$ cat config.mk
export PLATFORM = ihp-sg13g2
export DESIGN_NAME = nodo_frontera_param
export DESIGN_NICKNAME = d
export VERILOG_FILES = /design/src/rtl/nodo_frontera_param.sv
export SDC_FILE = /design/constraint.sdc
export NUM_CORES = 1
export LEC_CHECK = 0
export BUFFER_PORTS_ARGS = -buffer_cell sg13g2_buf_2
export CAP_MARGIN = 20
export CORE_MARGIN = 25
export CORE_UTILIZATION = 40
export CTS_CLUSTER_DIAMETER = 60
export CTS_CLUSTER_SIZE = 7
export DETAILED_ROUTE_END_ITERATION = 10
export HOLD_SLACK_MARGIN = 0.03
export SLEW_MARGIN = 20
export SYNTH_ARGS = -nofsm -noshare
export SYNTH_HDL_FRONTEND = slang
export SYNTH_SLANG_ARGS = --single-unit
$ cat constraint.sdc
create_clock -name clk -period 1.8 [get_ports clk]
set_input_delay 0.18 -clock clk [delete_from_list [all_inputs] [get_ports clk]]
set_output_delay 0.18 -clock clk [all_outputs]
set_load 0.02 [all_outputs]
$ cat src/rtl/nodo_frontera_param.sv
// Frontier node of a mesh ring: buffers whole packets, rewrites unwitnessed headers
// toward the next ring position, and forwards them under credit-based flow control.
module nodo_frontera_param #(
    parameter int CHANNEL_WIDTH  = 32,
    parameter int ADDR_WIDTH     = 3,
    parameter int DATA_FLITS     = 4,
    parameter int BUFFER_PKTS    = 2,
    parameter int X_WIDTH        = 2,
    parameter int Y_WIDTH        = 2,
    parameter int X_LOCAL        = 0,
    parameter int Y_LOCAL        = 1,
    parameter int DROP_WITNESSED = 0,
    parameter int CNT_WIDTH      = 16
) (
    input  logic                     clk,
    input  logic                     reset,
    input  logic [CHANNEL_WIDTH-1:0] channel_din,
    output logic                     credit_out_dout,
    output logic [CHANNEL_WIDTH-1:0] channel_dout,
    input  logic                     credit_in_din,
    output logic [CNT_WIDTH-1:0]     bounced_count_dout,
    output logic [CNT_WIDTH-1:0]     dropped_count_dout,
    output logic                     overflow_dout
);

    localparam int CW        = CHANNEL_WIDTH;
    localparam int AW        = ADDR_WIDTH;
    localparam int PKT_FLITS = DATA_FLITS + 1;
    localparam int DEPTH     = BUFFER_PKTS * PKT_FLITS;
    localparam int PTR_W     = (DEPTH > 1) ? $clog2(DEPTH) : 1;
    localparam int PC_W      = $clog2(BUFFER_PKTS + 1);
    localparam int DC_W      = (DATA_FLITS > 1) ? $clog2(DATA_FLITS) : 1;
    localparam int TC_W      = $clog2(PKT_FLITS);

    // Next hop on the frontier ring, resolved from which edge this node sits on.
    localparam bit ON_TOP    = (Y_LOCAL == Y_WIDTH + 1);
    localparam bit ON_BOTTOM = (Y_LOCAL == 0);
    localparam bit ON_RIGHT  = (X_LOCAL == X_WIDTH + 1);
    localparam int RING_X    = (X_LOCAL == X_WIDTH) ? X_LOCAL : X_LOCAL + 1;
    localparam int RING_Y    = (Y_LOCAL == Y_WIDTH) ? 1 : Y_LOCAL + 1;
    localparam int NEW_X     = (ON_TOP || ON_BOTTOM) ? RING_X
                             : (ON_RIGHT ? X_LOCAL : X_WIDTH + 1);
    localparam int NEW_Y     = ON_TOP ? 0 : (ON_BOTTOM ? Y_WIDTH + 1 : RING_Y);
    localparam logic [AW-1:0] NEW_X_A = AW'(NEW_X);
    localparam logic [AW-1:0] NEW_Y_A = AW'(NEW_Y);

    localparam logic [DC_W-1:0]  RX_LAST  = DC_W'(DATA_FLITS - 1);
    localparam logic [TC_W-1:0]  TX_LAST  = TC_W'(PKT_FLITS - 1);
    localparam logic [PTR_W-1:0] PTR_LAST = PTR_W'(DEPTH - 1);
    localparam logic [PC_W-1:0]  PKTS_MAX = PC_W'(BUFFER_PKTS);

    typedef enum logic {RX_IDLE, RX_ACTIVE} rx_state_e;
    typedef enum logic {TX_IDLE, TX_SEND} tx_state_e;

    typedef struct packed {
        rx_state_e       state;
        logic [DC_W-1:0] cnt;
        logic            accept;
    } rx_t;

    typedef struct packed {
        tx_state_e       state;
        logic [TC_W-1:0] cnt;
    } tx_t;

    rx_t rx_q, rx_d;
    tx_t tx_q, tx_d;

    logic [CW-1:0]        fifo_mem [DEPTH];
    logic [PTR_W-1:0]     wr_ptr_q, wr_ptr_d;
    logic [PTR_W-1:0]     rd_ptr_q, rd_ptr_d;
    logic [PC_W-1:0]      pkts_q, pkts_d;
    logic [PC_W-1:0]      slots_q, slots_d;
    logic [PC_W-1:0]      credits_q, credits_d;
    logic [1:0]           pend_q, pend_d;
    logic [CW-1:0]        dout_q, dout_d;
    logic                 cred_out_q, cred_out_d;
    logic [CNT_WIDTH-1:0] bounced_q, bounced_d;
    logic [CNT_WIDTH-1:0] dropped_q, dropped_d;
    logic                 ovf_q, ovf_d;

    logic [CW-1:0] hdr_rw;
    logic [CW-1:0] wr_data;
    logic          wr_en;
    logic          accept_hdr;
    logic          drop_hdr;
    logic          drop_ovf;
    logic          bounce;
    logic          rx_done;
    logic          drop_done;
    logic          start_ok;
    logic          tx_start;
    logic          tx_last;
    logic          rd_en;

    always_comb begin
        hdr_rw                  = channel_din;
        hdr_rw[CW-2]            = 1'b1;
        hdr_rw[CW-3 -: AW]      = NEW_X_A;
        hdr_rw[CW-3-AW -: AW]   = NEW_Y_A;
    end

    // Receive side: the packet's fate is decided on its header cycle and carried
    // through the data flits, which are taken blindly on consecutive cycles.
    always_comb begin
        rx_d       = rx_q;
        wr_en      = 1'b0;
        wr_data    = channel_din;
        accept_hdr = 1'b0;
        drop_hdr   = 1'b0;
        drop_ovf   = 1'b0;
        bounce     = 1'b0;
        rx_done    = 1'b0;
        drop_done  = 1'b0;
        case (rx_q.state)
            RX_IDLE: begin
                if (channel_din[CW-1]) begin
                    rx_d.state = RX_ACTIVE;
                    rx_d.cnt   = '0;
                    if (slots_q == PKTS_MAX) begin
                        rx_d.accept = 1'b0;
                        drop_hdr    = 1'b1;
                        drop_ovf    = 1'b1;
                    end else if ((DROP_WITNESSED != 0) && channel_din[CW-2]) begin
                        rx_d.accept = 1'b0;
                        drop_hdr    = 1'b1;
                    end else begin
                        rx_d.accept = 1'b1;
                        accept_hdr  = 1'b1;
                        wr_en       = 1'b1;
                        if (!channel_din[CW-2]) begin
                            bounce  = 1'b1;
                            wr_data = hdr_rw;
                        end
                    end
                end
            end
            RX_ACTIVE: begin
                wr_en = rx_q.accept;
                if (rx_q.cnt == RX_LAST) begin
                    rx_d.state = RX_IDLE;
                    rx_done    = rx_q.accept;
                    drop_done  = !rx_q.accept;
                end else begin
                    rx_d.cnt = rx_q.cnt + DC_W'(1);
                end
            end
            default: rx_d.state = RX_IDLE;
        endcase
    end

    // Transmit side: a new packet may start on the cycle the previous one sends
    // its last flit, so packets leave back-to-back when credit allows.
    always_comb begin
        tx_d     = tx_q;
        start_ok = (pkts_q != '0) && (credits_q != '0);
        tx_start = 1'b0;
        tx_last  = 1'b0;
        rd_en    = 1'b0;
        dout_d   = '0;
        case (tx_q.state)
            TX_IDLE: begin
                if (start_ok) begin
                    tx_start   = 1'b1;
                    tx_d.state = TX_SEND;
                    tx_d.cnt   = '0;
                end
            end
            TX_SEND: begin
                rd_en  = 1'b1;
                dout_d = fifo_mem[rd_ptr_q];
                if (tx_q.cnt == TX_LAST) begin
                    tx_last = 1'b1;
                    if (start_ok) begin
                        tx_start = 1'b1;
                        tx_d.cnt = '0;
                    end else begin
                        tx_d.state = TX_IDLE;
                    end
                end else begin
                    tx_d.cnt = tx_q.cnt + TC_W'(1);
                end
            end
            default: tx_d.state = TX_IDLE;
        endcase
    end

    always_comb begin
        wr_ptr_d = wr_ptr_q;
        if (wr_en) begin
            wr_ptr_d = (wr_ptr_q == PTR_LAST) ? '0 : wr_ptr_q + PTR_W'(1);
        end
        rd_ptr_d = rd_ptr_q;
        if (rd_en) begin
            rd_ptr_d = (rd_ptr_q == PTR_LAST) ? '0 : rd_ptr_q + PTR_W'(1);
        end

        pkts_d = pkts_q;
        if (rx_done && !tx_start) begin
            pkts_d = pkts_q + PC_W'(1);
        end else if (!rx_done && tx_start) begin
            pkts_d = pkts_q - PC_W'(1);
        end

        // A slot stays owned from header acceptance until its last flit leaves.
        slots_d = slots_q;
        if (accept_hdr && !tx_last) begin
            slots_d = slots_q + PC_W'(1);
        end else if (!accept_hdr && tx_last) begin
            slots_d = slots_q - PC_W'(1);
        end

        credits_d = credits_q;
        if (tx_start && !credit_in_din) begin
            credits_d = credits_q - PC_W'(1);
        end else if (!tx_start && credit_in_din && (credits_q != PKTS_MAX)) begin
            credits_d = credits_q + PC_W'(1);
        end

        // Drop credits yield to the forwarded-packet credit and are replayed later.
        cred_out_d = 1'b0;
        pend_d     = pend_q;
        if (tx_last) begin
            cred_out_d = 1'b1;
            if (drop_done) begin
                pend_d = pend_q + 2'd1;
            end
        end else if (drop_done) begin
            cred_out_d = 1'b1;
        end else if (pend_q != 2'd0) begin
            cred_out_d = 1'b1;
            pend_d     = pend_q - 2'd1;
        end

        bounced_d = bounced_q;
        if (bounce && !(&bounced_q)) begin
            bounced_d = bounced_q + CNT_WIDTH'(1);
        end
        dropped_d = dropped_q;
        if (drop_hdr && !(&dropped_q)) begin
            dropped_d = dropped_q + CNT_WIDTH'(1);
        end
        ovf_d = ovf_q | drop_ovf;
    end

    always_ff @(posedge clk) begin
        if (wr_en) begin
            fifo_mem[wr_ptr_q] <= wr_data;
        end
    end

    always_ff @(posedge clk or posedge reset) begin
        if (reset) begin
            rx_q.state <= RX_IDLE;
            rx_q.cnt   <= '0;
            rx_q.accept <= 1'b0;
            tx_q.state <= TX_IDLE;
            tx_q.cnt   <= '0;
            wr_ptr_q   <= '0;
            rd_ptr_q   <= '0;
            pkts_q     <= '0;
            slots_q    <= '0;
            credits_q  <= PKTS_MAX;
            pend_q     <= 2'd0;
            dout_q     <= '0;
            cred_out_q <= 1'b0;
            bounced_q  <= '0;
            dropped_q  <= '0;
            ovf_q      <= 1'b0;
        end else begin
            rx_q       <= rx_d;
            tx_q       <= tx_d;
            wr_ptr_q   <= wr_ptr_d;
            rd_ptr_q   <= rd_ptr_d;
            pkts_q     <= pkts_d;
            slots_q    <= slots_d;
            credits_q  <= credits_d;
            pend_q     <= pend_d;
            dout_q     <= dout_d;
            cred_out_q <= cred_out_d;
            bounced_q  <= bounced_d;
            dropped_q  <= dropped_d;
            ovf_q      <= ovf_d;
        end
    end

    assign channel_dout       = dout_q;
    assign credit_out_dout    = cred_out_q;
    assign bounced_count_dout = bounced_q;
    assign dropped_count_dout = dropped_q;
    assign overflow_dout      = ovf_q;

endmodule

## Word level (Yosys, flattened, before mapping)

Memories as Yosys holds them, arrays and structs flattened.
Index checks and enable logic that the tools add are counted.

| word-level totals | value |
|---|---|
| bits in registers | 90 |
| bits in writable memories | 320 |
| input port bits | 35 |
| output and inout bits | 66 |
| word-level logic and storage cells | 129 |
| memories | 1 |

| cells by class | value |
|---|---|
| $add $sub $neg | 14 |
| equal/unequal tests | 12 |
| mux-type cells | 52 |
| bitwise operators | 3 |
| reductions and logical operators | 31 |

Memory list:

| name | words | width | rd ports | clocked after memory_dff | wr ports | RTL line | RTL |
|---|---|---|---|---|---|---|---|
| fifo_mem | 10 | 32 | 1 | 0 | 1 | 69 | `logic [CW-1:0] fifo_mem [DEPTH];` |

Operators by type and width:

| operator | count |
|---|---|
| $mux 32 | 3 |
| $add 16x1->16 const B | 2 |
| $reduce_and 16->1 | 2 |
| $mux 31 | 1 |
| $mux 30 | 1 |
| $mux 1 | 26 |
| $mux 2 | 11 |
| $mux 4 | 4 |
| $reduce_bool 2->1 | 7 |
| $add 2x1->2 const B | 5 |
| $logic_and 1x1->1 | 10 |
| $ne 2x2->1 const B | 5 |
| $add 4x1->4 const B | 2 |
| $eq 4x4->1 const B | 2 |
| $logic_not 1->1 | 8 |
| $pmux 4 s2 | 1 |
| $sub 2x1->2 const B | 4 |
| $mux 3 | 2 |
| $pmux 3 s2 | 1 |
| $reduce_and 2->1 | 3 |
| $eq 2x2->1 const B | 2 |
| $pmux 1 s2 | 2 |
| $add 3x1->3 const B | 1 |
| $eq 3x3->1 const B | 1 |
| other kinds (5) | 6 |

## Longest topological paths before layout

Gate-level depths: netlist of the first run.

| depth | value |
|---|---|
| word-level depth | 10 |
| gate-level depth with buffers | 11 |
| depth with buffers taken out | 5 |

## Worst setup path before layout of the first run

OpenSTA, ideal clock, no wires.

| timing path | value |
|---|---|
| kind | register -> register |
| start | register bounced_q[0] (netlist: bounced_count_dout[0]) |
| end | register bounced_q[14] (netlist: bounced_count_dout[14]) |
| library setup time | 0.122 ns |
| arrival | 1.154 ns |
| data required time | 1.678 ns |
| path slack | 0.524 ns |
| cell stages (with the launch flop) | 6 |
| path buffers | 0 |
| clock period less this slack | 1.276 ns |
| cells stage by stage | dfrbpq_1 and3_2 nand4_1 nor4_2 and3_1 mux2_1 |

| between the ends | value |
|---|---|
| cells in the longest elaborated chain, start to end | 3 |
| elaborated cells on any way between the ends | 4 |
| classes of those cells | add/sub (1); reduce/logical (3) |

Ends and longest elaborated chain:

| element | RTL line | RTL |
|---|---|---|
| from (decl) | 78 | `logic [CNT_WIDTH-1:0] bounced_q, bounced_d;` |
| from (signal assigned) | 281 | `bounced_q <= bounced_d;` |
| branches (longest 3 deep; another with $add 16x1->16) | n/a |  |

Parallel ways; which one is timed is not known.
A chain may end at the register's enable or synchronous reset.

## Worst setup path after layout of the first run

| timing path | value |
|---|---|
| start | register slots_q[0] |
| end | memory fifo_mem[4][16] in the netlist's numbering |

| between the ends | value |
|---|---|
| cells in the longest elaborated chain, start to end | 6 |
| elaborated cells on any way between the ends | 9 |
| classes of those cells | eq/ne (1); mux (8) |

Ends and longest elaborated chain:

| element | RTL line | RTL |
|---|---|---|
| from (decl) | 73 | `logic [PC_W-1:0] slots_q, slots_d;` |
| from (signal assigned) | 276 | `slots_q <= slots_d;` |
| $eq 2x2->1 * | 120 | `if (slots_q == PKTS_MAX) begin` |
| $mux 1 | 120 |  |
| $mux 1 | 117 | `if (channel_din[CW-1]) begin` |
| $pmux 1 s2 | 115 | `case (rx_q.state)` |
| $mux 1 | 247 | `if (wr_en) begin` |
| $mux 1 (not written as such) | 248 | `fifo_mem[wr_ptr_q] <= wr_data;` |
| to (decl) | 69 |  |

Every way passes the cells marked *; elsewhere a longest branch is shown, timed or not.

==> impl_table.tex, run 1 <==
\begin{tabular}{lr}
\hline
Metric & Value \\
\hline
\multicolumn{2}{l}{\textbf{Logic synthesis}} \\
\quad Synth warnings & 1 \\
\quad Most used flip-flop cell after synthesis & sg13g2\_dfrbpq\_1 \\
\quad Share of the synthesized area in the top cell type & 59.2\% \\
\quad Post-synth top cells & 410 x sg13g2\_dfrbpq\_1, 269 x sg13g2\_mux2\_1, 83 x sg13g2\_o21ai\_1 \\
\quad Number of unique standard cell types used by synthesis & 36 \\
\quad Post-synthesis instance area & 33,900 sq um \\
\quad Number of register bits inferred by synthesis & 410 \\
\quad Mean post-synth cell area & 25.1 sq um \\
\quad Post-synth top area cell & sg13g2\_dfrbpq\_1 \\
\quad Most instantiated library cell after synthesis & sg13g2\_dfrbpq\_1 \\
\quad Portion of the post-synthesis area used by sequential elements & 59.2\% \\
\quad Area contributors post-synth & sg13g2\_dfrbpq\_1 59\%, sg13g2\_mux2\_1 14\%, sg13g2\_mux4\_1 9.1\% \\
\quad Mapped Cells & 1,353 \\
\multicolumn{2}{l}{\textbf{Timing}} \\
\quad Smallest hold slack & 78.9 ps \\
\quad Endpoints failing hold & 0 \\
\quad Ratio of final minimum period to clock period & 89.5\% \\
\quad Maximum frequency from static timing analysis & 620 MHz \\
\quad Setup repair after global routing missed its margin & no \\
\quad Worst setup margin & 188 ps \\
\quad Relative slew slack & 78.3\% \\
\quad Max-fanout violation count & 1 \\
\quad Final Max Slew Viols & 0 \\
\quad Final setup violation count & 0 \\
\quad Setup Skew & 9.14 ps \\
\quad Final min period & 1610 ps \\
\quad Sum of negative setup slack & 0 ps \\
\quad Slew at the pin closest to its max-slew limit & 545 ps \\
\multicolumn{2}{l}{\textbf{Setup path}} \\
\quad Arrival time reported for the critical path endpoint & 1800 ps \\
\quad Setup CP Type & reg2reg \\
\quad Crit path max fanout & 8 \\
\quad Critical Path RT & 1990 ps \\
\quad Nature of the critical path startpoint & flop \\
\quad Origin of the worst setup path & slots\_q[0] \\
\quad Kind of end point of the critical path & flop \\
\quad R2R Path Start & slots\_q[0] \\
\multicolumn{2}{l}{\textbf{Placed design}} \\
\quad Detailed placement HPWL & 43.3 mm \\
\quad Worst slack at placement & 167 ps \\
\quad Total of buffers placed on input and output ports & 100 \\
\quad Gpl congestion & 0.505 \\
\multicolumn{2}{l}{\textbf{Power and ir drop}} \\
\quad Power Density & 951 nW/um\^{}2 \\
\quad Worst supply voltage drop on vdd & 0.0198 V \\
\quad Leakage power & 2970 nW \\
\quad Overall power of the completed layout & 38.8 mW \\
\multicolumn{2}{l}{\textbf{Detailed routing}} \\
\quad Drt drc & 0 \\
\quad DR vias & 11,123 \\
\quad Count of routing violations after the opening detailed-route iteration & 360 \\
\quad Total iterations of the first detailed-routing run & 4 \\
\quad Final WL & 58.4 mm \\
\quad Antenna Nets Post-Route & 0 \\
\quad Detail-routed net length per standard cell & 30.7 um \\
\quad Average vias per placed instance & 5.85 \\
\multicolumn{2}{l}{\textbf{Clocking}} \\
\quad Clock-pin slew on the worst setup and hold paths & 20 ps \\
\quad Clock buffer depth & 3 \\
\quad Clock Latency Late Sink & 310 ps \\
\quad Number of H-tree branching levels & 4 \\
\quad Number of buffers inserted during clock tree synthesis & 80 \\
\quad CTS Root Cell & sg13g2\_buf\_16 \\
\quad Sinks on Clock Net & 410 \\
\quad TritonCTS clock tree & built \\
\multicolumn{2}{l}{\textbf{Global route}} \\
\quad Vias in the first global route & 12,368 \\
\quad Largest net degree at the start of global routing & 17 \\
\quad Metal4 Use GR & 0\% \\
\quad Global-route usage over all layers & 6.56\% \\
\quad GR peak layer & Metal2 \\
\quad Metal3 usage & 11.2\% \\
\quad Total grt overflow & 0 \\
\quad Number of antenna violations at the first check in global routing & 0 \\
\quad Global Route Metal2 Usage & 15.5\% \\
\quad First-pass GRT wire length & 89.6 mm \\
\multicolumn{2}{l}{\textbf{Final layout}} \\
\quad Share of cells above drive strength 1 & 12.8\% \\
\quad Antenna cell count & 0 \\
\quad Layout overhead on the synthesized area & 20.5\% \\
\quad Total Nets Final & 1,922 \\
\multicolumn{2}{l}{\textbf{Die}} \\
\quad Total number of tap cells & 0 \\
\quad DIE HEIGHT & 341 um \\
\quad Die Footprint & 116,000 sq um \\
\quad Initial Utilization & 40.6\% \\
\quad Placeable Area & 83,400 sq um \\
\quad Count of standard-cell rows & 76 \\
\quad Die width & 341 um \\
\quad Total I/O pin count & 101 \\
\multicolumn{2}{l}{\textbf{Worst hold path}} \\
\quad Hold wc startpoint & channel\_din[4] \\
\quad Class of the tightest hold or removal check & in2reg \\
\multicolumn{2}{l}{\textbf{Status}} \\
\quad Violations in the final reports & max-fanout violations \\
\quad Result of the run & finished with violations \\
\multicolumn{2}{l}{\textbf{Flow run}} \\
\quad Number of max-cap violations & 0 \\
\hline
\end{tabular}
-- metal layers --
metal   part of all wire (%)  routed length, um  vias up
Metal2                    53              31100     5053
Metal4                  0.48                280        0
Metal5                     0                  0        -
Metal1                     -                  -     5997
Metal3                    46              27000       73
-- flip-flops by register name, summed over array words and instances (netlist names) --
name,count
rd_ptr_q,4
pend_q,2
slots_q,2
channel_dout,32
fifo_mem,320
credits_q,2
wr_ptr_q,4
bounced_count_dout,16
overflow_dout,1
dropped_count_dout,16
pkts_q,2
credit_out_dout,1
tx_q,4
rx_q,4
-- through the flow --
| stage | std cells | util (%) | area (sq um) |
|---|---|---|---|
| after global routing | 1901 | 49.0 | 40800 |
| after global placement | 1801 | 44.2 | 36900 |
| final | 1901 | 49.0 | 40800 |
| after CTS | 1899 | 48.9 | 40800 |
| after floorplan | 1672 | - | 36200 |
| after detailed placement | 1801 | 44.2 | 36900 |
-- kinds of logic (layout without fill, tap and decap cells) --
family,count (synthesis),after routing,share of synthesized area (%)
xor gates and xnor gates,24,24,1.03
DFF,410,410,59.2
and+or+nand+nor,277,277,7.33
buffers and inverters,148,377,4.99
other,1,320,0.0214
muxes,350,350,23.5
AOI/OAI and AO/OA,143,143,3.91
-- where the power goes --
part | switching (mW) | internal, mW | total, mW
Clock | 2.99 | 6.83 | 9.82
Combinational | 3.87 | 5.51 | 9.39
Sequential | 1.47 | 18.1 | 19.6
-- layout by cell type, fill, tap and decap left out, types with 3 or more instances in the layout --
master	instances
sg13g2_dfrbpq_1	410
sg13g2_tiehi	320
sg13g2_mux2_1	269
sg13g2_buf_2	137
sg13g2_buf_1	116
sg13g2_buf_16	84
sg13g2_o21ai_1	83
sg13g2_mux4_1	81
sg13g2_nand2_1	68
sg13g2_a21oi_1	50
sg13g2_nor2_1	40
sg13g2_and2_1	36
sg13g2_nand2b_1	32
sg13g2_inv_1	22
sg13g2_or2_1	18
sg13g2_nand3_1	17
sg13g2_xnor2_1	17
sg13g2_nand4_1	15
sg13g2_nor3_1	10
sg13g2_nor2b_1	10
sg13g2_and3_1	8
sg13g2_xor2_1	7
sg13g2_buf_4	7
sg13g2_and4_1	6
sg13g2_buf_8	6
sg13g2_a22oi_1	5
sg13g2_nor4_1	4
sg13g2_a21o_1	4
sg13g2_nor3_2	3
sg13g2_or4_1	3
sg13g2_inv_2	3
-- worst max-delay path: stages, from the launching register on --
cell             delay [ps]
sg13g2_dfrbpq_1         230
sg13g2_nand2b_1         120
sg13g2_a22oi_1          190
sg13g2_nor4_1           280
sg13g2_buf_2            230
sg13g2_buf_2            230
sg13g2_mux2_1           210
-- area by class of cell --
class,instances,area (sq um)
inverter,14,78.0
fill,4470,42600
clock inverter,11,63.5
multi-input combinational,794,12100
tie,320,2320
clock buffer,85,3830
timing repair buffer,267,2340
sequential,410,20100
-- path summary, 6_finish.rpt --
path	to	slack [ps]	cells past startpoint
worst max-delay path	fifo_mem[4][16]	190	6
worst min-delay path	fifo_mem[8][4]	80	2
worst max register to register	fifo_mem[4][16]	190	6
worst min register to register	fifo_mem[9][24]	280	2
max in group asynchronous	channel_dout[30]	1050	5
min in group asynchronous	dropped_count_dout[13]	180	2
-- timing repair --
item,4_1_cts,5_1_grt
resized for setup,0,0
hold buffers,2,0
setup buffers,0,2
endpoints found under the hold margin,3,0
setup endpoints to repair,0,8
Note: power is estimated with default switching activity, not from simulation.
==> run 2, diff against run 1 <==
--- a/config.mk
+++ b/config.mk
@@ -7,7 +7,7 @@
 export LEC_CHECK = 0
 export BUFFER_PORTS_ARGS = -buffer_cell sg13g2_buf_2
 export CAP_MARGIN = 20
-export CORE_MARGIN = 25
+export CORE_MARGIN = 17
 export CORE_UTILIZATION = 40
 export CTS_CLUSTER_DIAMETER = 60
 export CTS_CLUSTER_SIZE = 7
==> constraint.sdc (replaced) <==
create_clock -name clk -period 1.8 [get_ports clk]
set_input_delay 0.18 -clock clk [delete_from_list [all_inputs] [get_ports clk]]
set_output_delay 0.18 -clock clk [all_outputs]
set_load 0.1 [all_outputs]
==> run 2 against run 1 <==
- the run still ends with max-fanout violations unresolved
- sequential power barely moved
- routed wire length grew 0.82%
- cell count grew 0.16%
- worst hold slack better by 0.78 ps
- combinational power is 14% higher
- sequential cell count did not move
- non-clock buffer count is 2 higher
- clock power is 2% lower
- critical path type unchanged
- largest power group unchanged
==> impl_table.tex, run 2 (synthesis results as in run 1) <==
\begin{tabular}{lr}
\hline
Metric & Value \\
\hline
\multicolumn{2}{l}{\textbf{Die}} \\
\quad DIE HEIGHT & 325 um (was 341 um) \\
\quad Die width & 325 um (was 341 um) \\
\quad Count of standard-cell rows & 76 (unchanged) \\
\quad Total number of tap cells & 0 (unchanged) \\
\quad Total I/O pin count & 101 (unchanged) \\
\quad Initial Utilization & 40.6\% (about the same) \\
\quad Placeable Area & 83,600 sq um (was 83,400 sq um) \\
\quad Die Footprint & 106,000 sq um (was 116,000 sq um) \\
\multicolumn{2}{l}{\textbf{Global route}} \\
\quad Number of antenna violations at the first check in global routing & 0 (unchanged) \\
\quad Global-route usage over all layers & 7.32\% (was 6.56\%) \\
\quad Vias in the first global route & 12,453 (was 12,368) \\
\quad Total grt overflow & 0 (unchanged) \\
\quad First-pass GRT wire length & 91.2 mm (was 89.6 mm) \\
\quad Largest net degree at the start of global routing & 17 (unchanged) \\
\multicolumn{2}{l}{\textbf{Final layout}} \\
\quad Layout overhead on the synthesized area & 20.4\% (was 20.5\%) \\
\quad Total Nets Final & 1,924 (was 1,922) \\
\quad Finished layout cell area & 40,800 sq um (about the same) \\
\quad Share of cells above drive strength 1 & 13.5\% (was 12.8\%) \\
\quad Largest register by flop count & fifo\_mem (unchanged) \\
\quad Max FFs per register & 320 (unchanged) \\
\quad Leading cell types in the layout, fill and taps excluded & 410 x sg13g2\_dfrbpq\_1, 320 x sg13g2\_tiehi, 269 x sg13g2\_mux2\_1, 144 x sg13g2\_buf\_2, 109 x sg13g2\_buf\_1 (was 410 x sg13g2\_dfrbpq\_1, 320 x sg13g2\_tiehi, 269 x sg13g2\_mux2\_1, 137 x sg13g2\_buf\_2, 116 x sg13g2\_buf\_1) \\
\quad Commonest non-fill, non-tap cell in the layout & sg13g2\_dfrbpq\_1 (unchanged) \\
\quad Antenna cell count & 0 (unchanged) \\
\multicolumn{2}{l}{\textbf{Placed design}} \\
\quad Detailed placement HPWL & 43.5 mm (was 43.3 mm) \\
\quad Placed standard-cell area & 37,000 sq um (was 36,900 sq um) \\
\quad Total of buffers placed on input and output ports & 100 (unchanged) \\
\quad Gpl congestion & 0.467 (was 0.505) \\
\multicolumn{2}{l}{\textbf{Detailed routing}} \\
\quad Average vias per placed instance & 5.89 (was 5.85) \\
\quad Total iterations of the first detailed-routing run & 5 (was 4) \\
\quad Antenna Nets Post-Route & 0 (unchanged) \\
\quad Drt drc & 0 (unchanged) \\
\quad Final WL & 58.9 mm (was 58.4 mm) \\
\quad DR vias & 11,218 (was 11,123) \\
\quad Detail-routed net length per standard cell & 30.9 um (was 30.7 um) \\
\quad Count of routing violations after the opening detailed-route iteration & 428 (was 360) \\
\multicolumn{2}{l}{\textbf{Setup path}} \\
\quad Arrival time reported for the critical path endpoint & 1820 ps (was 1800 ps) \\
\quad Critical Path RT & 1990 ps (about the same) \\
\quad Nature of the critical path startpoint & flop (unchanged) \\
\quad Kind of end point of the critical path & flop (unchanged) \\
\quad Setup CP Type & reg2reg (unchanged) \\
\quad Crit path max fanout & 8 (unchanged) \\
\multicolumn{2}{l}{\textbf{Clocking}} \\
\quad Sinks on Clock Net & 410 (unchanged) \\
\quad CTS Root Cell & sg13g2\_buf\_16 (unchanged) \\
\quad Clock buffer depth & 3 (unchanged) \\
\quad Number of H-tree branching levels & 4 (unchanged) \\
\quad TritonCTS clock tree & built (unchanged) \\
\quad Clock-pin slew on the worst setup and hold paths & 20 ps (about the same) \\
\quad Clock Latency Late Sink & 310 ps (about the same) \\
\quad Number of buffers inserted during clock tree synthesis & 80 (unchanged) \\
\multicolumn{2}{l}{\textbf{Timing}} \\
\quad Slew at the pin closest to its max-slew limit & 399 ps (was 545 ps) \\
\quad Ratio of final minimum period to clock period & 90.4\% (was 89.5\%) \\
\quad Final Max Slew Viols & 0 (unchanged) \\
\quad Setup Skew & 5.22 ps (was 9.14 ps) \\
\quad Final setup violation count & 0 (unchanged) \\
\quad Relative slew slack & 84.1\% (was 78.3\%) \\
\quad Endpoints failing hold & 0 (unchanged) \\
\quad Final min period & 1630 ps (was 1610 ps) \\
\quad Maximum frequency from static timing analysis & 615 MHz (was 620 MHz) \\
\quad Max-fanout violation count & 1 (unchanged) \\
\quad Setup repair after global routing missed its margin & no (unchanged) \\
\quad Sum of negative setup slack & 0 ps (unchanged) \\
\multicolumn{2}{l}{\textbf{Status}} \\
\quad Violations in the final reports & max-fanout violations (unchanged) \\
\quad Result of the run & finished with violations (unchanged) \\
\multicolumn{2}{l}{\textbf{Flow run}} \\
\quad Number of max-cap violations & 0 (unchanged) \\
\multicolumn{2}{l}{\textbf{Power and ir drop}} \\
\quad Power Density & 979 nW/um\^{}2 (was 951 nW/um\^{}2) \\
\quad Worst supply voltage drop on vdd & 0.0138 V (was 0.0198 V) \\
\quad Leakage power & 2970 nW (about the same) \\
\multicolumn{2}{l}{\textbf{Worst hold path}} \\
\quad Class of the tightest hold or removal check & in2reg (unchanged) \\
\hline
\end{tabular}
[run 2: cell count changes in the layout (fill, tap and decap cells not counted)]
cell and delta:
sg13g2_buf_1 -7, sg13g2_buf_8 +4, sg13g2_inv_1 -2, sg13g2_buf_16 -3
sg13g2_inv_4 +2, sg13g2_buf_2 +7, sg13g2_dlygate4sd3_1 -1, sg13g2_inv_2 +3
[run 2: layout make-up]
class	instances	area (sq um)
sequential	410	20100
inverter	14	78.0
tie	320	2320
multi-input combinational	794	12100
clock buffer	83	3720
fill	4522	42700
timing repair buffer	269	2400
clock inverter	14	96.2
[run 2: worst paths after layout]
path	start	end	slack (ps)	cells past startpoint
min	channel_din[1]	fifo_mem[8][1]	80	2
min reg2reg	fifo_mem[9][30]	fifo_mem[9][30]	280	2
min in group asynchronous	reset	channel_dout[14]	180	2
max	slots_q[0]	fifo_mem[3][10]	170	6
max reg2reg	slots_q[0]	fifo_mem[3][10]	170	6
max in group asynchronous	reset	tx_q[1]	1120	4
[run 2: power by group]
| group | switching, mW | internal, mW | total (mW) |
|---|---|---|---|
| combinational | 5.14 | 5.56 | 10.7 |
| clock | 3.00 | 6.64 | 9.64 |
| sequential | 1.49 | 18.1 | 19.6 |
[run 2: what timing repair did]
item,4_1_cts,5_1_grt
resized for setup,0,0
endpoints found under the hold margin,1,0
setup endpoints to repair,0,4
setup buffers,0,1
hold buffers,1,0
[run 2: through the flow]
stage | power, mW | cells | hold WS, ps | setup WS [ps] | util, %
2_1_floorplan | 28.1 | 1672 | 260 | 199 | -
3_3_place_gp | 30.2 | 1805 | 272 | 199 | 44.3
3_5_place_dp | 30.5 | 1805 | 276 | 138 | 44.3
4_1_cts | 40.2 | 1903 | 31.0 | 137 | 48.8
5_1_grt | 41.6 | 1904 | 35.1 | 40.0 | 48.9
6_report | 40.0 | 1904 | 79.7 | 173 | 48.9
[run 2: layer usage]
metal	routed length [um]	up-vias	global-route usage, %
Metal5	0	-	0
Metal4	572	0	0.0200
Metal3	27800	86	12.6
Metal2	30500	5138	17.1
Metal1	-	5994	-
[run 2: critical path: stages (launching register included)]
cell and delay (ps):
sg13g2_dfrbpq_1 230, sg13g2_nand2b_1 130, sg13g2_a22oi_1 180, sg13g2_nor4_1 260
sg13g2_buf_2 260, sg13g2_buf_2 230, sg13g2_mux2_1 200
==> run 3, diff against run 2 <==
--- a/config.mk
+++ b/config.mk
@@ -6,13 +6,13 @@
 export NUM_CORES = 1
 export LEC_CHECK = 0
 export BUFFER_PORTS_ARGS = -buffer_cell sg13g2_buf_2
-export CAP_MARGIN = 20
 export CORE_MARGIN = 17
 export CORE_UTILIZATION = 40
 export CTS_CLUSTER_DIAMETER = 60
 export CTS_CLUSTER_SIZE = 7
 export DETAILED_ROUTE_END_ITERATION = 10
 export HOLD_SLACK_MARGIN = 0.03
+export REMOVE_ABC_BUFFERS = 1
 export SLEW_MARGIN = 20
 export SYNTH_ARGS = -nofsm -noshare
 export SYNTH_HDL_FRONTEND = slang
==> run 3 against run 2 <==
- the flow still finishes with violations (max-fanout violations)
- first-iteration DRC count is 2.1% higher
- cell count is essentially flat
- non-clock buffer count grew 4
- critical path depth is 1 higher
- count of clock-buffer cells in the layout up 2
- routed wire length is 2.0% lower
- sequential cell count stayed put
- die area stayed put
- clock skew rose by 4.2 ps
- clock power grew 0.8%
- highest routed layer is now Metal5
==> impl_table.tex, run 3 (synthesis results as in run 1) <==
\begin{tabular}{lr}
\hline
Metric & Value \\
\hline
\multicolumn{2}{l}{\textbf{Status}} \\
\quad Result of the run & finished with violations (unchanged) \\
\quad Violations in the final reports & max-fanout violations (unchanged) \\
\multicolumn{2}{l}{\textbf{Clocking}} \\
\quad Sinks on Clock Net & 410 (unchanged) \\
\quad Number of buffers inserted during clock tree synthesis & 79 (was 80) \\
\quad Post-cts resize count & 0 (unchanged) \\
\quad TritonCTS clock tree & built (unchanged) \\
\quad Number of H-tree branching levels & 4 (unchanged) \\
\quad CTS Root Cell & sg13g2\_buf\_16 (unchanged) \\
\quad Clock Latency Late Sink & 310 ps (about the same) \\
\quad Clock-pin slew on the worst setup and hold paths & 20 ps (about the same) \\
\quad Clock buffer depth & 3 (unchanged) \\
\multicolumn{2}{l}{\textbf{Timing}} \\
\quad Endpoints failing hold & 0 (unchanged) \\
\quad Worst setup margin & 215 ps (was 173 ps) \\
\quad Ratio of final minimum period to clock period & 88.1\% (was 90.4\%) \\
\quad Sum of negative setup slack & 0 ps (unchanged) \\
\quad Max-fanout violation count & 1 (unchanged) \\
\quad Setup repair after global routing missed its margin & no (unchanged) \\
\quad Maximum frequency from static timing analysis & 631 MHz (was 615 MHz) \\
\quad Final setup violation count & 0 (unchanged) \\
\quad Smallest hold slack & 80.3 ps (was 79.7 ps) \\
\quad Slew at the pin closest to its max-slew limit & 408 ps (was 399 ps) \\
\quad Setup Skew & 9.43 ps (was 5.22 ps) \\
\quad Relative slew slack & 83.7\% (was 84.1\%) \\
\quad Final Max Slew Viols & 0 (unchanged) \\
\quad Final min period & 1590 ps (was 1630 ps) \\
\multicolumn{2}{l}{\textbf{Setup path}} \\
\quad Nature of the critical path startpoint & flop (unchanged) \\
\quad Crit path buf inv count & 3 (was 2) \\
\quad Critical Path RT & 1990 ps (about the same) \\
\quad Kind of end point of the critical path & flop (unchanged) \\
\quad Reg2Reg Capture Point & fifo\_mem[9][3] (was fifo\_mem[3][10]) \\
\quad Slowest stage cell on the critical path & sg13g2\_nor2b\_1 (was sg13g2\_nor4\_1) \\
\quad Depth of the worst register-to-register path & 7 (was 6) \\
\quad R2R Path Start & slots\_q[1] (was slots\_q[0]) \\
\quad Arrival time reported for the critical path endpoint & 1780 ps (was 1820 ps) \\
\quad Crit path max fanout & 8 (unchanged) \\
\quad Crit-path most repeated cell & sg13g2\_buf\_1 (was sg13g2\_buf\_2) \\
\quad Cell family with most CP delay & buffers and inverters (unchanged) \\
\quad Critical path's largest stage delay & 290 ps (was 260 ps) \\
\quad Reg-to-reg slack, setup & 210 ps (was 170 ps) \\
\quad Setup CP Type & reg2reg (unchanged) \\
\quad Cells along the critical path & nor2b\_1 -> o21ai\_1 -> buf\_8 -> nand4\_1 -> buf\_1 -> buf\_1 -> mux2\_1 (was nand2b\_1 -> a22oi\_1 -> nor4\_1 -> buf\_2 -> buf\_2 -> mux2\_1) \\
\multicolumn{2}{l}{\textbf{Detailed routing}} \\
\quad Detail-routed net length per standard cell & 30.3 um (was 30.9 um) \\
\quad Average vias per placed instance & 5.89 (about the same) \\
\quad Count of routing violations after the opening detailed-route iteration & 437 (was 428) \\
\quad DR vias & 11,218 (unchanged) \\
\quad Drt drc & 0 (unchanged) \\
\quad Total iterations of the first detailed-routing run & 4 (was 5) \\
\quad Antenna Nets Post-Route & 0 (unchanged) \\
\quad Final WL & 57.7 mm (was 58.9 mm) \\
\multicolumn{2}{l}{\textbf{Die}} \\
\quad Count of standard-cell rows & 76 (unchanged) \\
\quad Total number of tap cells & 0 (unchanged) \\
\quad Die Footprint & 106,000 sq um (unchanged) \\
\quad Total I/O pin count & 101 (unchanged) \\
\quad Initial Utilization & 40.6\% (unchanged) \\
\quad Die width & 325 um (unchanged) \\
\quad DIE HEIGHT & 325 um (unchanged) \\
\quad Placeable Area & 83,600 sq um (unchanged) \\
\multicolumn{2}{l}{\textbf{Worst hold path}} \\
\quad Class of the tightest hold or removal check & in2reg (unchanged) \\
\quad Hold Crit Depth & 2 (unchanged) \\
\quad Destination of the worst hold path & fifo\_mem[8][21] (was fifo\_mem[8][1]) \\
\quad Hold wc startpoint & channel\_din[21] (was channel\_din[1]) \\
\multicolumn{2}{l}{\textbf{Final layout}} \\
\quad Total Nets Final & 1,927 (was 1,924) \\
\quad Antenna cell count & 0 (unchanged) \\
\quad Commonest non-fill, non-tap cell in the layout & sg13g2\_dfrbpq\_1 (unchanged) \\
\quad Largest register by flop count & fifo\_mem (unchanged) \\
\quad Share of cells above drive strength 1 & 13.2\% (was 13.5\%) \\
\quad \# fillers & 4,520 (was 4,522) \\
\quad Max FFs per register & 320 (unchanged) \\
\quad Sequential cell area & 20,100 sq um (unchanged) \\
\quad Area of combinational cells with multiple inputs & 12,100 sq um (unchanged) \\
\quad Layout overhead on the synthesized area & 20.6\% (was 20.4\%) \\
\quad Final std cells w/o fill & 1,903 (was 1,904) \\
\quad Leading cell types in the layout, fill and taps excluded & 410 x sg13g2\_dfrbpq\_1, 320 x sg13g2\_tiehi, 269 x sg13g2\_mux2\_1, 143 x sg13g2\_buf\_2, 112 x sg13g2\_buf\_1 (was 410 x sg13g2\_dfrbpq\_1, 320 x sg13g2\_tiehi, 269 x sg13g2\_mux2\_1, 144 x sg13g2\_buf\_2, 109 x sg13g2\_buf\_1) \\
\multicolumn{2}{l}{\textbf{Global route}} \\
\quad Total grt overflow & 0 (unchanged) \\
\quad Vias in the first global route & 12,446 (was 12,453) \\
\quad Global-route usage over all layers & 7.13\% (was 7.32\%) \\
\quad Largest net degree at the start of global routing & 17 (unchanged) \\
\quad Number of antenna violations at the first check in global routing & 0 (unchanged) \\
\quad First-pass GRT wire length & 89.3 mm (was 91.2 mm) \\
\multicolumn{2}{l}{\textbf{Placed design}} \\
\quad Worst slack at placement & 123 ps (was 138 ps) \\
\quad Gpl congestion & 0.470 (was 0.467) \\
\quad Placed Cells incl. Taps & 1,805 (unchanged) \\
\quad Detailed placement HPWL & 42.9 mm (was 43.5 mm) \\
\quad Total of buffers placed on input and output ports & 100 (unchanged) \\
\multicolumn{2}{l}{\textbf{Flow run}} \\
\quad Number of max-cap violations & 0 (unchanged) \\
\multicolumn{2}{l}{\textbf{Power and ir drop}} \\
\quad Leakage power & 2970 nW (about the same) \\
\quad Worst supply voltage drop on vdd & 0.00933 V (was 0.0138 V) \\
\quad Power Density & 980 nW/um\^{}2 (was 979 nW/um\^{}2) \\
\quad Overall power of the completed layout & 40.1 mW (was 40.0 mW) \\
\hline
\end{tabular}
run 3: how the worst max path moves through the flow:
stage | start | slack [ps] | cells after the start | to
floorplan | rx_q[3] | -1320 | 4 | fifo_mem[3][0]
global placement | slots_q[1] | 190 | 6 | fifo_mem[9][21]
detailed placement | slots_q[1] | 120 | 6 | fifo_mem[9][21]
CTS | slots_q[1] | 40 | 6 | fifo_mem[9][15]
global route | slots_q[1] | 50 | 7 | fifo_mem[9][13]
finish | slots_q[1] | 210 | 7 | fifo_mem[9][3]
run 3: worst register-to-register path: cells and delay by family, from the launching register on:
kind                   cells  stage delay [ps]
AO/OA/AOI/OAI              1              160
multiplexers               1              220
flip-flops                 1              220
AND/OR/NAND/NOR            2              350
buffers and inverters      3              520
run 3: metrics by stage:
step           utilization, %  area [sq um]
6_report                 48.9         40900
5_1_grt                  48.9         40900
4_1_cts                  48.9         40900
3_5_place_dp             44.2         37000
3_3_place_gp             44.2         37000
2_1_floorplan               -         34600
run 3: metal layers:
layer	GRT usage [%]	up-vias	wire length [um]
Metal1	-	5993	-
Metal4	0.104	2	645
Metal3	12.0	100	26600
Metal2	16.9	5123	30500
Metal5	0	-	4
run 3: cell type report:
cell class	count	area share [%]
Clock buffer	85	9.27
Multi-Input combinational cell	794	29.7
Timing Repair Buffer	273	6.00
Sequential cell	410	49.1
Tie cell	320	5.68
Inverter	14	0.186
Clock inverter	7	0.106
run 3: power by group:
group	internal [mW]	switching (mW)
registers	18.1	1.44
clock network	6.74	2.98
logic	5.55	5.22
run 3: repair_timing:
action	in CTS	in global routing
hold buffers	5	0
endpoints found under the hold margin	9	0
setup buffers	0	1
endpoints found under the setup margin	0	108
